File: config.mk
export PLATFORM = ihp-sg13g2
export DESIGN_NAME = if_id_stage_flat
export DESIGN_NICKNAME = d
export VERILOG_FILES = /design/src/rtl/if_id_stage_pkg.sv /design/src/rtl/if_id_stage_if.sv /design/src/rtl/if_id_stage_sat_counter.sv /design/src/rtl/if_id_stage.sv /design/src/flat_wrapper.sv
export SDC_FILE = /design/constraint.sdc
export NUM_CORES = 1
export LEC_CHECK = 0
export CORE_ASPECT_RATIO = 0.75
export CORE_MARGIN = 22
export CORE_UTILIZATION = 35
export DETAILED_ROUTE_END_ITERATION = 8
export DONT_BUFFER_PORTS = 1
export GPL_ROUTABILITY_DRIVEN = 0
export HOLD_SLACK_MARGIN = 0.1
export PLACE_DENSITY = 0.57
export SLEW_MARGIN = 10
export SYNTH_ARGS = -nofsm -noshare
export SYNTH_HDL_FRONTEND = slang
export SYNTH_SLANG_ARGS = --single-unit
export TNS_END_PERCENT = 5
File: constraint.sdc
create_clock -name clk -period 2.4 [get_ports clk]
set_clock_uncertainty 0.1 [all_clocks]
set_input_delay 0.24 -clock clk [delete_from_list [all_inputs] [get_ports clk]]
set_output_delay 0.24 -clock clk [all_outputs]
set_load 0.02 [all_outputs]
File: src/rtl/if_id_stage_pkg.sv
`default_nettype none
// ============================================================================
// Module   : if_id_stage_pkg
// Brief    : Shared constants and types for the fetch stage, hazard unit
//            and control decoder.
// Revision : 1.0
// ============================================================================
package if_id_stage_pkg;

    localparam logic [31:0] c_RESET_PC_DEFAULT = 32'h0000_0000;
    // sll $0,$0,0 encodes as all zeros
    localparam logic [31:0] c_NOP_INSTR        = 32'h0000_0000;
    localparam int          c_CNT_W_DEFAULT    = 16;

    typedef enum logic [5:0] {
        OP_RTYPE = 6'h00,
        OP_J     = 6'h02,
        OP_JAL   = 6'h03,
        OP_BEQ   = 6'h04,
        OP_BNE   = 6'h05,
        OP_ADDI  = 6'h08,
        OP_LW    = 6'h23,
        OP_SW    = 6'h2B
    } opcode_e;

    typedef struct packed {
        logic [31:0] pc_plus4;
        logic [31:0] instr;
        logic        valid;
    } if_id_t;

    function automatic logic [31:0] align_word(input logic [31:0] addr);
        return {addr[31:2], 2'b00};
    endfunction

endpackage : if_id_stage_pkg
`default_nettype wire

File: src/rtl/if_id_stage_if.sv
`default_nettype none
// ============================================================================
// Module   : if_id_stage_if
// Brief    : Hazard/branch control, instruction memory and IF/ID outputs of
//            the fetch stage.
// Revision : 1.0
// ============================================================================
interface if_id_stage_if;

    logic        pc_write;
    logic        IF_ID_write;
    logic        flush;
    logic [31:0] branch_target;
    logic [31:0] imem_instr;
    logic [31:0] imem_addr;
    logic [31:0] IF_ID_pc_plus4;
    logic [31:0] IF_ID_instr;
    logic        IF_ID_valid;

    modport master (
        output pc_write,
        output IF_ID_write,
        output flush,
        output branch_target,
        output imem_instr,
        input  imem_addr,
        input  IF_ID_pc_plus4,
        input  IF_ID_instr,
        input  IF_ID_valid
    );

    modport slave (
        input  pc_write,
        input  IF_ID_write,
        input  flush,
        input  branch_target,
        input  imem_instr,
        output imem_addr,
        output IF_ID_pc_plus4,
        output IF_ID_instr,
        output IF_ID_valid
    );

endinterface : if_id_stage_if
`default_nettype wire

File: src/rtl/if_id_stage_sat_counter.sv
`default_nettype none
// ============================================================================
// Module   : sat_counter
// Brief    : Up-counter that sticks at all-ones instead of wrapping.
// Revision : 1.0
// ============================================================================
module sat_counter #(
    parameter int WIDTH = 16
) (
    input  wire logic             clk,
    input  wire logic             rstn,
    input  wire logic             i_inc,
    output logic [WIDTH-1:0]      o_count
);

    logic [WIDTH-1:0] r_count;
    logic             w_at_max;

    assign w_at_max = &r_count;
    assign o_count  = r_count;

    always_ff @(posedge clk or negedge rstn) begin
        if (!rstn) begin
            r_count <= '0;
        end else if (i_inc && !w_at_max) begin
            r_count <= r_count + 1'b1;
        end
    end

endmodule : sat_counter
`default_nettype wire

File: src/rtl/if_id_stage.sv
`default_nettype none
// ============================================================================
// Module   : if_id_stage
// Brief    : PC register, instruction fetch and IF/ID pipeline register with
//            stall/flush handling and profiling counters.
// Revision : 1.0
// ============================================================================
module if_id_stage
    import if_id_stage_pkg::*;
#(
    parameter logic [31:0] RESET_PC  = c_RESET_PC_DEFAULT,
    parameter logic [31:0] NOP_INSTR = c_NOP_INSTR,
    parameter int          CNT_W     = c_CNT_W_DEFAULT
) (
    input  wire logic             clk,
    input  wire logic             rstn,
    if_id_stage_if.slave          bus,
    output logic [CNT_W-1:0]      stall_cnt,
    output logic [CNT_W-1:0]      flush_cnt
);

    logic [31:0] r_pc;
    if_id_t      r_if_id;
    logic [31:0] w_pc_plus4;
    logic        w_stall_inc;

    // Modulo-2^32 add: the top word wraps to zero silently
    assign w_pc_plus4  = r_pc + 32'd4;
    assign w_stall_inc = !bus.pc_write && !bus.flush;

    // Flush overrides both write enables so a squashed fetch is never held
    always_ff @(posedge clk or negedge rstn) begin
        if (!rstn) begin
            r_pc    <= RESET_PC;
            r_if_id <= '{pc_plus4: 32'd0, instr: NOP_INSTR, valid: 1'b0};
        end else if (bus.flush) begin
            r_pc    <= align_word(bus.branch_target);
            r_if_id <= '{pc_plus4: 32'd0, instr: NOP_INSTR, valid: 1'b0};
        end else begin
            if (bus.pc_write) begin
                r_pc <= w_pc_plus4;
            end
            if (bus.IF_ID_write) begin
                r_if_id <= '{pc_plus4: w_pc_plus4, instr: bus.imem_instr, valid: 1'b1};
            end
        end
    end

    assign bus.imem_addr      = r_pc;
    assign bus.IF_ID_pc_plus4 = r_if_id.pc_plus4;
    assign bus.IF_ID_instr    = r_if_id.instr;
    assign bus.IF_ID_valid    = r_if_id.valid;

    sat_counter #(
        .WIDTH (CNT_W)
    ) u_stall_cnt (
        .clk     (clk),
        .rstn    (rstn),
        .i_inc   (w_stall_inc),
        .o_count (stall_cnt)
    );

    sat_counter #(
        .WIDTH (CNT_W)
    ) u_flush_cnt (
        .clk     (clk),
        .rstn    (rstn),
        .i_inc   (bus.flush),
        .o_count (flush_cnt)
    );

endmodule : if_id_stage
`default_nettype wire

File: src/flat_wrapper.sv
// flat-port wrapper written by rule: the top's interface ports become plain ports
module if_id_stage_flat import if_id_stage_pkg::*;
#(
    parameter logic [31:0] RESET_PC  = c_RESET_PC_DEFAULT,
    parameter logic [31:0] NOP_INSTR = c_NOP_INSTR,
    parameter int          CNT_W     = c_CNT_W_DEFAULT
)
  (clk, rstn, stall_cnt, flush_cnt, bus_pc_write, bus_IF_ID_write, bus_flush, bus_branch_target, bus_imem_instr, bus_imem_addr, bus_IF_ID_pc_plus4, bus_IF_ID_instr, bus_IF_ID_valid);
  if_id_stage_if bus_i ();
  input  wire logic clk;
  input  wire logic rstn;
  output logic [CNT_W-1:0] stall_cnt;
  output logic [CNT_W-1:0] flush_cnt;
  input wire logic [$bits(bus_i.pc_write)-1:0] bus_pc_write;
  input wire logic [$bits(bus_i.IF_ID_write)-1:0] bus_IF_ID_write;
  input wire logic [$bits(bus_i.flush)-1:0] bus_flush;
  input wire logic [$bits(bus_i.branch_target)-1:0] bus_branch_target;
  input wire logic [$bits(bus_i.imem_instr)-1:0] bus_imem_instr;
  output wire logic [$bits(bus_i.imem_addr)-1:0] bus_imem_addr;
  output wire logic [$bits(bus_i.IF_ID_pc_plus4)-1:0] bus_IF_ID_pc_plus4;
  output wire logic [$bits(bus_i.IF_ID_instr)-1:0] bus_IF_ID_instr;
  output wire logic [$bits(bus_i.IF_ID_valid)-1:0] bus_IF_ID_valid;
  assign bus_i.pc_write = bus_pc_write;
  assign bus_i.IF_ID_write = bus_IF_ID_write;
  assign bus_i.flush = bus_flush;
  assign bus_i.branch_target = bus_branch_target;
  assign bus_i.imem_instr = bus_imem_instr;
  assign bus_imem_addr = bus_i.imem_addr;
  assign bus_IF_ID_pc_plus4 = bus_i.IF_ID_pc_plus4;
  assign bus_IF_ID_instr = bus_i.IF_ID_instr;
  assign bus_IF_ID_valid = bus_i.IF_ID_valid;
  if_id_stage #(.RESET_PC(RESET_PC), .NOP_INSTR(NOP_INSTR), .CNT_W(CNT_W)) u_core (.clk(clk), .rstn(rstn), .bus(bus_i), .stall_cnt(stall_cnt), .flush_cnt(flush_cnt));
endmodule
File: ihp-sg13g2_excerpts/config.mk
# Some lines of ihp-sg13g2/config.mk
# The design's config.mk overrides what is set with ?=.
export DONT_USE_CELLS += \
sg13g2_lgcp_1 \
sg13g2_sighold \
sg13g2_slgcp_1 \
sg13g2_dfrbp_2
export MIN_ROUTING_LAYER    ?= Metal2
export MAX_ROUTING_LAYER    ?= Metal5
File: ihp-sg13g2_excerpts/tech.lef
# Some lines of ihp-sg13g2/lef/sg13g2_tech.lef
LAYER Metal2
  TYPE ROUTING ;
  DIRECTION VERTICAL ;
  PITCH 0.48 ;
  WIDTH 0.20 ;
END Metal2
LAYER Metal3
  TYPE ROUTING ;
  DIRECTION HORIZONTAL ;
  PITCH 0.42 ;
  WIDTH 0.20 ;
END Metal3
LAYER Metal4
  TYPE ROUTING ;
  DIRECTION VERTICAL ;
  PITCH 0.48 ;
  WIDTH 0.20 ;
END Metal4
LAYER Metal5
  TYPE ROUTING ;
  DIRECTION HORIZONTAL ;
  PITCH 0.42 ;
  WIDTH 0.20 ;
END Metal5
# Some lines of ihp-sg13g2/lef/sg13g2_stdcell.lef
SITE CoreSite
  CLASS CORE ;
  SIZE 0.48 BY 3.78 ;
END CoreSite
File: ihp-sg13g2_excerpts/setRC.tcl
# Some lines of ihp-sg13g2/setRC.tcl
# Resistance in kohm and capacitance in pF, per um of wire. Final timing uses extracted values instead.
set_layer_rc -layer Metal2 -resistance 2.53519E-03 -capacitance 1.69121E-04
set_layer_rc -layer Metal3 -resistance 1.54329E-03 -capacitance 1.82832E-04
set_layer_rc -layer Metal4 -resistance 6.31424E-04 -capacitance 1.66454E-04
set_layer_rc -layer Metal5 -resistance 6.84051E-04 -capacitance 8.57431E-05
set_wire_rc -signal -resistance 2.07259E-03 -capacitance 1.73072E-04
set_wire_rc -clock -resistance 2.48603E-03 -capacitance 1.44812E-04
File: ihp-sg13g2_excerpts/cells.lib
/* Excerpt of the cell library that the flow read, with its values unchanged. Cells: for some kinds
   of gate, the type with the most instances after synthesis of run 1. Some cells of the worst setup
   path after synthesis of run 1 are included. Some of that path's arcs have their delay table, with
   only the index points near the path's slews and loads. Everything else is left out. */
/* ihp-sg13g2/lib/sg13g2_stdcell_typ_1p20V_25C.lib */
library (sg13g2_stdcell_typ_1p20V_25C) {
  delay_model : table_lookup;
  capacitive_load_unit (1,pf);
  leakage_power_unit : "1pW";
  time_unit : "1ns";
  voltage_unit : "1V";
  nom_temperature : 25;
  nom_voltage : 1.2;
  operating_conditions (sg13g2_stdcell_typ_1p20V_25C) {
    process : 1;
    temperature : 25;
    voltage : 1.2;
  }
  lu_table_template (TIMING_DELAY_7x7ds1) {
    variable_1 : input_net_transition;
    variable_2 : total_output_net_capacitance;
  }
  cell (sg13g2_a21oi_1) {
    area : 9.072;
    cell_leakage_power : 114.477;
    pin (Y) {
      direction : "output";
      function : "!((A1*A2)+B1)";
    }
    pin (A1) {
      direction : "input";
      capacitance : 0.00301392;
    }
    pin (A2) {
      direction : "input";
      capacitance : 0.00304949;
    }
    pin (B1) {
      direction : "input";
      capacitance : 0.00287829;
    }
  }
  cell (sg13g2_buf_8) {
    area : 23.5872;
    pin (X) {
      direction : "output";
      function : "A";
      timing () {
        related_pin : "A";
        timing_sense : positive_unate;
        timing_type : combinational;
        cell_rise (TIMING_DELAY_7x7ds1) {
          index_1 ("0.0186, 0.0966, 0.174, 0.3294");
          index_2 ("0.001, 0.1872, 0.312");
          values ( \
            "0.0558704, 0.128711, 0.172578", \
            "0.0936785, 0.167695, 0.211413", \
            "0.118276, 0.194256, 0.23788", \
            "0.153844, 0.234287, 0.277558" \
          );
        }
      }
    }
    pin (A) {
      direction : "input";
      capacitance : 0.00856578;
    }
  }
  cell (sg13g2_dfrbpq_1) {
    area : 48.9888;
    cell_leakage_power : 510.516;
    pin (Q) {
      direction : "output";
      function : "IQ";
      timing () {
        related_pin : "CLK";
        timing_sense : non_unate;
        timing_type : rising_edge;
        cell_rise (TIMING_DELAY_7x7ds1) {
          index_1 ("0.0186, 0.0966");
          index_2 ("0.0234, 0.039");
          values ( \
            "0.221556, 0.264872", \
            "0.259702, 0.303134" \
          );
        }
      }
    }
    pin (CLK) {
      direction : "input";
      capacitance : 0.00276968;
    }
    pin (D) {
      direction : "input";
      capacitance : 0.00141962;
    }
    pin (RESET_B) {
      direction : "input";
      capacitance : 0.00508666;
    }
    ff (IQ,IQN) {
      clear : "RESET_B'";
      clocked_on : "CLK";
      next_state : "D";
    }
  }
  cell (sg13g2_nand2_1) {
    area : 7.2576;
    cell_leakage_power : 81.2456;
    pin (Y) {
      direction : "output";
      function : "!(A*B)";
    }
    pin (A) {
      direction : "input";
      capacitance : 0.00288593;
    }
    pin (B) {
      direction : "input";
      capacitance : 0.00297812;
    }
  }
  cell (sg13g2_nand4_1) {
    area : 10.8864;
    pin (Y) {
      direction : "output";
      function : "!(A*B*C*D)";
      timing () {
        related_pin : "A";
        timing_sense : negative_unate;
        timing_type : combinational;
        cell_fall (TIMING_DELAY_7x7ds1) {
          index_1 ("0.0186, 0.0966");
          index_2 ("0.001, 0.0234");
          values ( \
            "0.0571422, 0.23621", \
            "0.0832838, 0.269501" \
          );
        }
      }
    }
    pin (A) {
      direction : "input";
      capacitance : 0.00287103;
    }
    pin (B) {
      direction : "input";
      capacitance : 0.00301034;
    }
    pin (C) {
      direction : "input";
      capacitance : 0.00302907;
    }
    pin (D) {
      direction : "input";
      capacitance : 0.00299934;
    }
  }
  cell (sg13g2_nor4_2) {
    area : 21.7728;
    pin (Y) {
      direction : "output";
      function : "!(A+B+C+D)";
      timing () {
        related_pin : "A";
        timing_sense : negative_unate;
        timing_type : combinational;
        cell_rise (TIMING_DELAY_7x7ds1) {
          index_1 ("0.0966, 0.174");
          index_2 ("0.001, 0.0468");
          values ( \
            "0.13666, 0.41212", \
            "0.153314, 0.431654" \
          );
        }
      }
    }
    pin (A) {
      direction : "input";
      capacitance : 0.00575888;
    }
    pin (B) {
      direction : "input";
      capacitance : 0.00571716;
    }
    pin (C) {
      direction : "input";
      capacitance : 0.00567206;
    }
    pin (D) {
      direction : "input";
      capacitance : 0.00553397;
    }
  }
  cell (sg13g2_o21ai_1) {
    area : 9.072;
    cell_leakage_power : 126.64;
    pin (Y) {
      direction : "output";
      function : "!((A1+A2)*B1)";
      timing () {
        related_pin : "A2";
        timing_sense : negative_unate;
        timing_type : combinational;
        cell_rise (TIMING_DELAY_7x7ds1) {
          index_1 ("0.0186, 0.0966, 0.174");
          index_2 ("0.001, 0.0234");
          values ( \
            "0.0584838, 0.216364", \
            "0.0878974, 0.251992", \
            "0.108542, 0.286795" \
          );
        }
      }
    }
    pin (A1) {
      direction : "input";
      capacitance : 0.00337155;
    }
    pin (A2) {
      direction : "input";
      capacitance : 0.0033406;
    }
    pin (B1) {
      direction : "input";
      capacitance : 0.00320963;
    }
  }
  cell (sg13g2_xor2_1) {
    area : 14.5152;
    cell_leakage_power : 184.817;
    pin (X) {
      direction : "output";
      function : "(A^B)";
    }
    pin (A) {
      direction : "input";
      capacitance : 0.00574527;
    }
    pin (B) {
      direction : "input";
      capacitance : 0.00513561;
    }
  }
}
# --- Word level (Yosys, flattened, before mapping) ---
# Index checks and enable logic that the tools add are counted.
totals:
  register_bits: 129
  latch_bits: 0
  mem_bits_rw: 0
  rom_bits: 0
  input_bits: 69
  wordCells: 24
  memories: 0
op_classes:
  n_addsub: 3
  mul: 0
  n_div: 0
  magnitude_cmp: 0
  n_eq_ne: 0
  shift: 0
  n_mux: 4
  bitwise_logic: 0
  n_reduce_logical: 11
op_table:
  columns: ["op", "count"]
  rows:
  - ["2-to-1 mux 65 bit", 2]
  - ["2-to-1 mux 32 bit", 2]
  - ["adder 16 x 1 -> 16 bit (second input constant)", 2]
  - ["adder 32 x 3 -> 32 bit (second input constant)", 1]
  - ["AND reduction 16 bit", 2]
  - ["logical NOT 1 bit", 4]
  - ["nonzero test 2 bit", 2]
  - ["logical AND 1 bit", 3]

# --- Longest topological paths before layout ---
# Gate-level depths: netlist of run 1.
depth:
  ltp_word: 3
  depth_mapped: 8
  mapped_depth_nobuf: 5

# --- Cells and area by module ---
# Synthesis of run 1 repeated with hierarchy kept, for this count alone.
unflattened:
  hier_cells: 766
  hier_area_um2: 12381.2
by_module_without_submodules:
  columns: ["module", "n_inst", "cells_per_inst", "area_each_um2"]
  rows:
  - ["if_id_stage", 1, 626, 9710.4]
  - ["sat_counter", 2, 70, 1335.4]

# --- Least setup slack after synthesis of run 1 ---
# No wires, ideal clock.
synth_timing:
  path_kind: "register to register"
  from: "reg u_core.r_pc[3] (netlist: u_core.bus.imem_addr[3])"
  to: "reg u_core.r_pc[29] (netlist: u_core.bus.imem_addr[29])"
  setup_ns: 0.128
  t_arrival_ns: 1.179
  t_required_ns: 2.172
  slack_ns: 0.993
  path_stages_with_launch: 9
  period_less_slack_ns: 1.407
  cell_sequence: "dfrbpq_1 -> buf_8 -> nand3_1 -> nor4_2 -> buf_8 -> buf_16 -> nand4_1 -> xor2_1 -> o21ai_1"
synth_via:
  elab_chain_cells: 3
synth_rtl:
  columns: ["item", "line", "source"]
  rows:
  - ["start: declaration", "if_id_stage.sv:22", "logic [31:0] r_pc;"]
  - ["start signal: assignment", "if_id_stage.sv:37", "r_pc <= align_word(bus.branch_target);"]
  - ["start signal: assignment", "if_id_stage.sv:41", "r_pc <= w_pc_plus4;"]
  - ["adder 32 x 3 -> 32 bit", "if_id_stage.sv:28", "assign w_pc_plus4 = r_pc + 32'd4;"]
  - ["2-to-1 mux 32 bit", "if_id_stage.sv:40", "if (bus.pc_write) begin"]
  - ["2-to-1 mux 32 bit", "if_id_stage.sv:36", "end else if (bus.flush) begin"]
# Every way passes these cells. The select of a mux whose other input is x is not followed.
# A chain may end at the register's enable or synchronous reset.

# --- Worst setup path after layout of run 1 ---
layout_timing:
  from: "reg u_core.r_pc[17] (netlist: u_core.bus.imem_addr[17])"
  to: "reg u_core.r_pc[21] (netlist: u_core.bus.imem_addr[21])"
# Same word-level chain as after synthesis.

# --- Cells and area after synthesis of run 1, for the excerpt's cell types ---
synth_cell_usage:
  columns: ["lib_cell", "count", "area_um2"]
  rows:
  - ["dfrbpq_1", 126, 6172.6]
  - ["nand2_1", 93, 675.0]
  - ["a21oi_1", 74, 671.3]
  - ["o21ai_1", 59, 535.2]
  - ["xor2_1", 51, 740.3]
  - ["nand4_1", 26, 283.0]
  - ["buf_8", 7, 165.1]
  - ["nor4_2", 2, 43.5]
  - ["other types (21)", 230, 2206.3]
  - ["all cells", 668, 11492.4]

# --- Slew, load and delay along the worst setup path after synthesis of run 1 ---
# No wires, ideal clock.
synth_path_start:
  path_kind: "register to register"
  launch_clock_arrival_ns: 0.0000
synth_arcs:
  columns: ["lib_cell", "arc", "edge_in_out", "input_slew_ns", "fanout", "load_cap_pF", "cell_delay_ns"]
  rows:
  - ["dfrbpq_1", "CLK -> Q", "rise -> rise", 0.0000, 2, 0.0287, 0.2272]
  - ["buf_8", "A -> X", "rise -> rise", 0.1244, 7, 0.0259, 0.1125]
  - ["nand3_1", "B -> Y", "rise -> fall", 0.0312, 4, 0.0165, 0.1522]
  - ["nor4_2", "A -> Y", "fall -> rise", 0.1650, 1, 0.0087, 0.1982]
  - ["buf_8", "A -> X", "rise -> rise", 0.1503, 10, 0.0509, 0.1310]
  - ["buf_16", "A -> X", "rise -> rise", 0.0438, 10, 0.0303, 0.0740]
  - ["nand4_1", "A -> Y", "rise -> fall", 0.0227, 1, 0.0050, 0.0910]
  - ["xor2_1", "B -> X", "fall -> fall", 0.0942, 1, 0.0032, 0.1172]
  - ["o21ai_1", "A2 -> Y", "fall -> rise", 0.0556, 1, 0.0014, 0.0754]
synth_capture:
  t_arrival_ns: 1.1786
  t_required_ns: 2.1717
  slack_ns: 0.9931

==> flow_summary_export.csv, run 1 <==
group,metric,value,unit
run_status,status,"finished with violations",
run_status,violations,"fanout limit",
final_layout,final_area,15500,µm²
floorplanning,initial_utilization,35.5,%
route,wl,31.7,mm
route,ant_nets,0,
route,metal2Wirelength,16.3,mm
cts,cts_sinks,126,
worst_setup_path,crit_path_start_kind,"flip-flop",
worst_setup_path,crit_fanout,8,
cts,htree_levels,5,
timing,setup_tns,0,ps
final_layout,final_nets,927,
route,route.metal4.wl,1.11,mm
yosys,syn-mean-instance-area,17.2,µm²
placed_design,placed_cell_area,11000,µm²
timing,finalSetupViolCount,0,
worst_setup_path,reg2reg_depth,8,
final_layout,area_growth_syn_to_layout,35.1,%
yosys,ys_ff_latch,126,
floorplanning,rows,41,
floorplanning,io_pins,198,
worst_setup_path,reg2reg_slack,230,ps
route,detail_route.iter0.violations,310,
timing,tightestPinTransition,574,ps
route,routedWlPerCell,37.0,µm
grt,grt_usage,7.67,%
yosys,ys_warn_count,1,
worst_setup_path,r2r_start,"u_core.bus.imem_addr[17]",
worst_setup_path,worst-setup-path-type,"flip-flop to flip-flop",
run,maxCapViolations,0,
worst_setup_path,timing.rr.end,"u_core.bus.imem_addr[21]",
floorplanning,n_tap_cell,0,
worst_setup_path,cp.arrival,2320,ps
timing,fin_crit,2170,ps
route,first_pass_iters,4,
floorplanning,dieArea,50900,µm²
worst_setup_path,end_kind,"flip-flop",
floorplanning,die_y,201,µm
worst_setup_path,cp_common_cell,"buf_1",
grt,antenna_found_initial,0,
pwr,power_per_cell_area,435,nW/µm²
grt,overflow,0,
yosys,syn_inst,668,
worst_setup_path,worstPathCellList,"and4_1, buf_1, and2_1, buf_1, nand4_1, xor2_1, o21ai_1, dlygate4sd3_1",
grt,grt_pass1_wl,43.4,mm
final_layout,fill_cells,1760,
route,wl_metal3,14.3,mm
worst_setup_path,endpoint,"u_core.bus.imem_addr[21]",
cts,cts_buffers,49,
grt,grt_pass1_vias,5509,
yosys,seq_area_frac_synth,53.7,%
cts,clock-root-buffer,"buf_8",
cts,cts_resized,0,
final_layout,layout-drive-gt1-share,6.53,%
yosys,syn_area,11500,µm²
route,via_per_inst,6.47,
final_layout,layout_commonest_cell,"dlygate4sd3_1",
min_path,hold_class,"primary input to flip-flop",
timing,rsz0062_at_grt,"no",
floorplanning,core_area,32400,µm²
timing,drv_fanout,7,
placed_design,place_hpwl,18.0,mm
route,drc,0,
timing,slew_violations,0,
worst_setup_path,critPathBufInv,3,
route,vias,5554,
final_layout,layout_common_cells,"dlygate4sd3_1 (174), dfrbpq_1 (126), nand2_1 (93)",
timing,max_freq,0.460,GHz
worst_setup_path,crit_family,"buffers and inverters",
timing,hold_viol_final,0,
cts,clk_latency,380,ps
worst_setup_path,max_stage_delay,390,ps
worst_setup_path,crit_slowest_cell,"dlygate4sd3_1",
worst_setup_path,cp.required,2540,ps
placed_design,portBuffers,0,
grt,grt_max_degree,127,
timing,slew_headroom,77.1,%
yosys,synth.distinct_cells,29,
floorplanning,dieWidth,253,µm
pwr,p_leak,1200,nW
final_layout,diodes,0,
worst_setup_path,critPathLaunch,"u_core.bus.imem_addr[17]",
worst_setup_path,crit_cells,8,
pwr,vdd_drop_max,4.30,mV
cts,cts_buffer_depth,3,
cts,cts_tree,"built",
timing,fin_crit_sh,90.6,%
cts,clkTransAtPathRegs,30,ps
[report_power, final]
group          switching (mW)  total [mW]  internal [mW]
registers               0.317        3.44           3.12
logic                   0.222       0.534          0.312
clock network           0.814        2.79           1.98
total                    1.35        6.76           5.41
[final cells by class]
class / instances / area [µm²] / share of cell area (%)
Clock buffer: 49 / 1500 / 9.68
Multi-Input combinational cell: 473 / 4660 / 30.0
Sequential cell: 126 / 6170 / 39.7
Clock inverter: 2 / 10.9 / 0.0701
Inverter: 10 / 54.4 / 0.350
Tie cell: 2 / 14.5 / 0.0935
Timing Repair Buffer: 196 / 3120 / 20.1
[metrics by stage]
step	setup slack (ps)	hold slack [ps]	utilization [%]	total power, mW	instances
finish	225	245	48.0	6.76	858
global route	32.0	258	48.0	6.99	858
CTS	131	-129	45.7	6.67	817
detailed placement	495	243	34.1	3.73	628
global placement	521	242	34.1	3.71	628
floorplan	993	215	-	3.64	669
[metal layers]
layer	part of all wire, %	GRT usage (%)	up-vias
Metal1	-	-	2732
Metal2	51	19.1	2670
Metal3	45	12.2	150
Metal4	3.5	0.274	2
Metal5	0.0063	0	-
[cell usage after synthesis, drive strengths merged]
library cell / instances / area share (%)
nand4: 26 / 2.5
and4: 10 / 1.3
xor2: 51 / 6.4
dfrbpq: 126 / 54
and2: 12 / 0.95
nor2: 30 / 1.9
nand2b: 35 / 2.8
nor2b: 7 / 0.58
mux2: 1 / 0.16
or4: 1 / 0.13
nand3: 27 / 2.1
or2: 1 / 0.079
inv: 10 / 0.47
a21oi: 74 / 5.8
xnor2: 23 / 2.9
o21ai: 59 / 4.7
a21o: 2 / 0.22
nand2: 93 / 5.9
tielo: 1 / 0.063
nor3: 7 / 0.55
and3: 7 / 0.77
nor4: 7 / 0.85
buf: 58 / 5.2
[cells by family (layout without fill, tap and decap cells)]
logic type | after synthesis | in the layout | synth area share, %
and+or+nand+nor | 263 | 263 | 20.3
AOI/OAI and AO/OA | 135 | 135 | 10.7
DFF | 126 | 126 | 53.7
xor gates and xnor gates | 74 | 74 | 9.35
buffers and inverters | 68 | 257 | 5.70
other | 1 | 2 | 0.0632
muxes | 1 | 1 | 0.158
[registers in the layout, summed over array words and instances, names as in the netlist]
register	flops
u_core.bus.imem_addr	30
u_core.bus.IF_ID_pc_plus4	31
u_core.bus.IF_ID_instr	32
u_core.bus.IF_ID_valid	1
u_core.u_flush_cnt.o_count	16
u_core.u_stall_cnt.o_count	16
[what timing repair did]
item	in CTS	in global routing
endpoints found under the hold margin	225	63
hold buffers	138	39
setup endpoints to repair	0	4
setup buffers	0	2
[worst min-delay path by stage]
stage                                       startpoint                           end  slack (ps)  cells past startpoint
after CTS                        bus_branch_target[11]      u_core.bus.imem_addr[11]        -130                      2
final                                        bus_flush    u_core.bus.IF_ID_instr[19]         240                      2
after global routing              bus_branch_target[4]       u_core.bus.imem_addr[4]         260                      3
after global placement           bus_branch_target[30]      u_core.bus.imem_addr[30]         240                      2
after detailed placement         bus_branch_target[30]      u_core.bus.imem_addr[30]         240                      2
after floorplan           u_core.bus.IF_ID_pc_plus4[1]  u_core.bus.IF_ID_pc_plus4[1]         220                      2
Power figures use the tool's default switching activity.
==> run 2, diff against run 1 <==
--- a/config.mk
+++ b/config.mk
@@ -13,6 +13,7 @@
 export GPL_ROUTABILITY_DRIVEN = 0
 export HOLD_SLACK_MARGIN = 0.1
 export PLACE_DENSITY = 0.57
+export RECOVER_POWER = 100
 export SLEW_MARGIN = 10
 export SYNTH_ARGS = -nofsm -noshare
 export SYNTH_HDL_FRONTEND = slang
==> run 2 against run 1 <==
Compared with the run above:
- the flow still finishes with violations (fanout limit)
- flip-flop and latch count unchanged
- register-to-register slack worse by 30 ps
- maximum frequency is 2.0% lower
- largest cell class unchanged
==> flow_summary_export.csv, run 2 (synthesis results as in run 1) <==
group,metric,value,unit
timing,drv_fanout,7,
route,ant_nets,0,
floorplanning,io_pins,198,
final_layout,final_area,15400,µm²
worst_setup_path,worstPathCellList,"dlygate4sd3_1, buf_1, nor3_1, dlygate4sd3_1",
worst_setup_path,cp_common_cell,"dlygate4sd3_1",
route,vias,5540,
worst_setup_path,reg2reg_depth,8,
final_layout,layout-drive-gt1-share,6.06,%
final_layout,seqCellArea,6170,µm²
cts,cts_buffers,49,
cts,clk_latency,380,ps
worst_setup_path,crit_slowest_cell,"buf_1",
worst_setup_path,crit_path_start_kind,"primary input",
grt,grt_usage,7.67,%
placed_design,place_hpwl,18.0,mm
worst_setup_path,worst-setup-path-type,"primary input to flip-flop",
route,routed.top_layer,"Metal5",
min_path,hold_path_startpoint,"bus_flush",
route,metal2Wirelength,16.5,mm
timing,hold_viol_final,0,
pwr,seqPwrFrac,50.9,%
run_status,status,"finished with violations",
worst_setup_path,cp.arrival,2370,ps
final_layout,largest_reg_flops,32,
final_layout,layout_commonest_cell,"dlygate4sd3_1",
route,routedWlPerCell,37.0,µm
grt,grt_max_degree,127,
worst_setup_path,timing.rr.end,"u_core.bus.imem_addr[21]",
timing,tightestPinTransition,1010,ps
pwr,p_sw,1.35,mW
final_layout,diodes,0,
cts,clock-root-buffer,"buf_8",
pwr,vdd_drop_max,4.31,mV
floorplanning,rows,41,
pwr,p_clk_share,41.3,%
pwr,switching_share,20.0,%
cts,cts_resized,0,
min_path,hold_depth,2,
cts,htree_levels,5,
cts,cts_sinks,126,
floorplanning,initial_utilization,35.5,%
route,wl_metal3,14.2,mm
grt,grt_pass1_wl,43.4,mm
pwr,power_per_cell_area,438,nW/µm²
min_path,hold_class,"primary input to flip-flop",
cts,cts_tree,"built",
final_layout,area_growth_syn_to_layout,34.1,%
timing,slew_headroom,59.7,%
worst_setup_path,cp.required,2550,ps
cts,cts_buffer_depth,3,
floorplanning,core_area,32400,µm²
floorplanning,dieArea,50900,µm²
floorplanning,n_tap_cell,0,
placed_design,portBuffers,0,
final_layout,multi_input_area,4640,µm²
grt,antenna_found_initial,0,
timing,max_freq,0.451,GHz
run_status,violations,"fanout limit",
timing,setup_tns,0,ps
run,maxCapViolations,0,
grt,grt_pass1_vias,5509,
floorplanning,die_y,201,µm
pwr,total_power,6.75,mW
worst_setup_path,reg2reg_slack,200,ps
route,drc,0,
worst_setup_path,max_stage_delay,850,ps
route,detail_route.iter0.violations,289,
route,wl,31.8,mm
grt,overflow,0,
floorplanning,dieWidth,253,µm
cts,clkTransAtPathRegs,20,ps
final_layout,final_nets,927,
pwr,p_leak,1200,nW
timing,slew_violations,0,
route,route.metal4.wl,990,µm
final_layout,layout_common_cells,"dlygate4sd3_1 (174), dfrbpq_1 (126), nand2_1 (93)",
min_path,min_to,"u_core.bus.IF_ID_instr[19]",
timing,fin_crit,2220,ps
timing,finalSetupViolCount,0,
timing,fin_crit_sh,92.4,%
pwr,cellInternalPower,5.40,mW
worst_setup_path,end_kind,"flip-flop",
pwr,p_comb_share,7.8,%
final_layout,fill_cells,1769,
placed_design,placed_cell_area,11000,µm²
worst_setup_path,crit_fanout,66,
route,via_per_inst,6.46,
timing,rsz0062_at_grt,"no",
worst_setup_path,r2r_start,"u_core.bus.imem_addr[17]",
route,first_pass_iters,4,
run 2: cell types whose count changed in the layout (fill, tap and decap cells not counted):
| cell | delta |
|---|---|
| nor2b_2 | -1 |
| buf_16 | -3 |
| nor4_1 | +1 |
| buf_1 | +2 |
| nor2b_1 | +1 |
| nor4_2 | -1 |
| buf_4 | +1 |
run 2: what timing repair did:
| item | CTS | global route |
|---|---|---|
| hold buffers | 138 | 39 |
| endpoints found under the setup margin | 0 | 4 |
| hold endpoints to repair | 225 | 63 |
| setup buffers | 0 | 2 |
run 2: worst max path at each step:
stage,to,startpoint,cells past startpoint,slack (ps)
floorplan,u_core.bus.imem_addr[29],u_core.bus.imem_addr[3],8,990
global placement,u_core.bus.imem_addr[15],u_core.bus.imem_addr[9],6,520
detailed placement,u_core.bus.imem_addr[15],u_core.bus.imem_addr[9],6,490
CTS,u_core.bus.imem_addr[15],u_core.bus.imem_addr[9],7,130
global route,u_core.bus.imem_addr[21],u_core.bus.imem_addr[9],9,3
finish,u_core.bus.IF_ID_pc_plus4[1],bus_IF_ID_write,4,180
run 2: final cells by class:
type | instances | share of cell area [%]
multi-input cells | 473 | 30.1
clock inverters | 2 | 0.0706
tie cells | 2 | 0.0942
inverters | 10 | 0.353
repair buffers | 196 | 19.5
flip-flops and latches | 126 | 40.1
clock buffers | 49 | 9.76
run 2: worst max-delay path, delay by kind of cell:
kind	cells	cell delay (ps)
buffers and inverters	3	1970
and+or+nand+nor	1	160
run 2: power groups by stage:
stage / sequential, mW / clock [mW] / combinational [mW]
2_1_floorplan: 3.38 / 0 / 0.265
3_3_place_gp: 3.45 / 0 / 0.257
3_5_place_dp: 3.46 / 0 / 0.270
4_1_cts: 3.44 / 2.82 / 0.415
5_1_grt: 3.47 / 2.94 / 0.575
6_report: 3.44 / 2.79 / 0.525
run 2: per-layer routing:
layer   vias to the layer above  global-route usage, %
Metal5                        -                      0
Metal2                     2661                   19.1
Metal4                        2                  0.274
Metal3                      146                   12.2
Metal1                     2731                      -
run 2: stage by stage:
step	worst slack (ps)	std cells	hold WS [ps]	utilization (%)
2_1_floorplan	993	669	215	-
3_3_place_gp	521	628	242	34.1
3_5_place_dp	495	628	243	34.1
4_1_cts	131	817	-129	45.7
5_1_grt	2.58	858	258	47.6
6_report	182	858	247	47.6
==> run 3, diff against run 2 <==
--- a/config.mk
+++ b/config.mk
@@ -17,5 +17,6 @@
 export SLEW_MARGIN = 10
 export SYNTH_ARGS = -nofsm -noshare
 export SYNTH_HDL_FRONTEND = slang
+export SYNTH_HIERARCHICAL = 1
 export SYNTH_SLANG_ARGS = --single-unit
 export TNS_END_PERCENT = 5
==> run 3 against run 2 <==
Compared with the run above:
- critical endpoint is now u_core/bus.imem_addr[5]
- critical path type is now primary input to asynchronous set/reset pin
- utilization decreased by 0.74 points
- largest power group unchanged
- worst hold slack got worse by 270 ps
- routed wire length increased by 7.0%
- non-clock buffer count increased by 10
- clock power about the same
- global-route usage increased by 0.43 points
- the run ends with hold timing, fanout limit unresolved
- sequential share of layout area decreased by 1.8 points
==> flow_summary_export.csv, run 3 <==
group,metric,value,unit
run_status,status,"finished with violations",
run_status,violations,"hold timing, fanout limit",
floorplanning,dieArea,54000,µm²
worst_setup_path,reg2reg_slack,230,ps
floorplanning,initial_utilization,35.9,%
timing,hold_viol_final,10,
yosys,syn-mean-instance-area,16.2,µm²
route,routedWlPerCell,35.7,µm
route,vias,6259,
yosys,seq_area_frac_synth,49.9,%
cts,cts_buffers,49,
cts,cts_tree,"built",
final_layout,utilization,46.9,%
cts,cts_sinks,126,
cts,clock-root-buffer,"buf_8",
worst_setup_path,crit_path_start_kind,"primary input",
yosys,synth_area_leader_cell,"dfrbpq_1",
pwr,power_per_cell_area,421,nW/µm²
cts,cts_buffer_depth,3,
worst_setup_path,end_kind,"asynchronous set/reset pin",
grt,grt_usage,8.10,%
timing,rsz0062_at_grt,"no",
final_layout,area_growth_syn_to_layout,30.4,%
worst_setup_path,cp.arrival,2290,ps
timing,slew_headroom,58.9,%
floorplanning,die_y,207,µm
timing,slew_violations,0,
final_layout,final_nets,1022,
timing,fin_crit,2180,ps
pwr,p_leak,1280,nW
worst_setup_path,crit_fanout,67,
floorplanning,dieWidth,261,µm
yosys,syn_inst,766,
yosys,yosysMostFrequentCell,"dfrbpq_1",
yosys,synth_top_area_share,49.9,%
final_layout,diodes,0,
yosys,synth.distinct_cells,32,
placed_design,portBuffers,0,
grt,antenna_found_initial,0,
yosys,synth.area.top_cells,"dfrbpq_1 (50%), nand2_1 (6.6%), a21oi_1 (4.9%)",
floorplanning,rows,42,
timing,hold_slack,-18.5,ps
final_layout,layout_commonest_cell,"dlygate4sd3_1",
min_path,hold_class,"primary input to flip-flop",
yosys,synth_commonest_cells,"dfrbpq_1 (126), nand2_1 (112), a21oi_1 (67)",
floorplanning,core_area,34400,µm²
final_layout,fill_cells,1947,
cts,clkTransAtPathRegs,30,ps
route,wl,34.0,mm
yosys,ys_warn_count,6,
route,drc,0,
timing,fin_crit_sh,90.7,%
cts,clk_latency,370,ps
grt,overflow,0,
timing,setup_tns,0,ps
final_layout,largest_reg_flops,32,
placed_design,place_hpwl,21.4,mm
worst_setup_path,worst-setup-path-type,"primary input to asynchronous set/reset pin",
grt,grt_pass1_vias,6423,
route,ant_nets,0,
timing,max_freq,0.459,GHz
timing,drv_fanout,7,
pwr,vdd_drop_max,15.2,mV
timing,finalSetupViolCount,0,
grt,grt_max_degree,127,
yosys,syn_area,12400,µm²
route,first_pass_iters,4,
grt,grt_pass1_wl,49.1,mm
route,via_per_inst,6.57,
yosys,synth_ff_type,"dfrbpq_1",
cts,htree_levels,5,
yosys,ys_ff_latch,126,
floorplanning,n_tap_cell,0,
route,detail_route.iter0.violations,335,
run,maxCapViolations,0,
floorplanning,io_pins,198,
worst_setup_path,cp.required,2510,ps
timing,tightestPinTransition,1030,ps
final_layout,layout-drive-gt1-share,6.30,%
final_layout,layout_common_cells,"dlygate4sd3_1 (170), dfrbpq_1 (126), nand2_1 (114)",
==> run 3: cell types whose count changed in the layout (fill, tap and decap cells not counted), sizes merged, moves of 10 or more <==
cell    change
nand2b     -20
xor2       -38
nor2       +18
nand3      +16
nor4       +21
nand2      +23
o21ai      -10
buf        +14
nor3       +33
nor2b      +10
==> run 3: logic make-up after synthesis <==
| kind of cell | Yosys count | synth area share [%] |
|---|---|---|
| compound gates | 128 | 9.63 |
| xor+xnor | 32 | 3.75 |
| buf+inv | 89 | 7.17 |
| flops | 126 | 49.9 |
| mux | 10 | 1.49 |
| other cells | 1 | 0.0586 |
| simple gates | 380 | 28.0 |
==> run 3: layout make-up <==
cell class                 count  area (µm²)  share of cell area [%]
clock buffer                  49        1500                    9.31
tie                            2        14.5                  0.0899
inverter                      18        98.0                   0.607
multi-input combinational    550        5270                    32.6
sequential                   126        6170                    38.2
clock inverter                 2        10.9                  0.0674
timing repair buffer         206        3080                    19.1
==> run 3: critical path: stages <==
cell	delay (ps)
dlygate4sd3_1	830
buf_2	880
buf_16	310
==> run 3: where the power goes <==
group          total, mW  internal, mW  switching (mW)
logic              0.558         0.311           0.247
clock network       2.80          1.98           0.821
registers           3.44          3.11           0.331
==> run 3: path summary, 6_finish.rpt <==
path,start,end,cells past startpoint
worst max-delay path,rstn,u_core/bus.imem_addr[5],3
max in group clk,u_core/bus.imem_addr[2],u_core/bus.imem_addr[12],7
worst max register to register,u_core/bus.imem_addr[2],u_core/bus.imem_addr[12],7
worst min register to register,u_core/u_flush_cnt/o_count[10],u_core/u_flush_cnt/o_count[10],1
min in group asynchronous,rstn,u_core/bus.IF_ID_pc_plus4[21],1
worst min-delay path,bus_flush,u_core/bus.imem_addr[25],2
==> run 3: layer usage <==
layer,GRT usage [%],vias to the layer above,wire length [µm]
Metal5,0,-,0
Metal4,0,0,572
Metal3,13.8,120,16100
Metal2,19.2,3020,17300
Metal1,-,3119,-
==> run 3: what timing repair did <==
item                                    in CTS  in global routing
endpoints found under the setup margin       0                  0
endpoints found under the hold margin      188                 76
gates resized for setup                      0                  0
setup buffers                                0                  0
hold buffers                               158                 15
==> run 3: metrics by stage <==
step	worst slack (ps)	power (mW)	hold WS (ps)	area, µm²	instances
6_report	222	6.79	-18.5	16100	953
5_1_grt	41.2	7.02	107	16100	953
4_1_cts	269	6.74	-82.8	15900	938
3_5_place_dp	650	3.78	245	11800	729
3_3_place_gp	636	3.78	241	11800	729
2_1_floorplan	732	3.69	221	12400	767
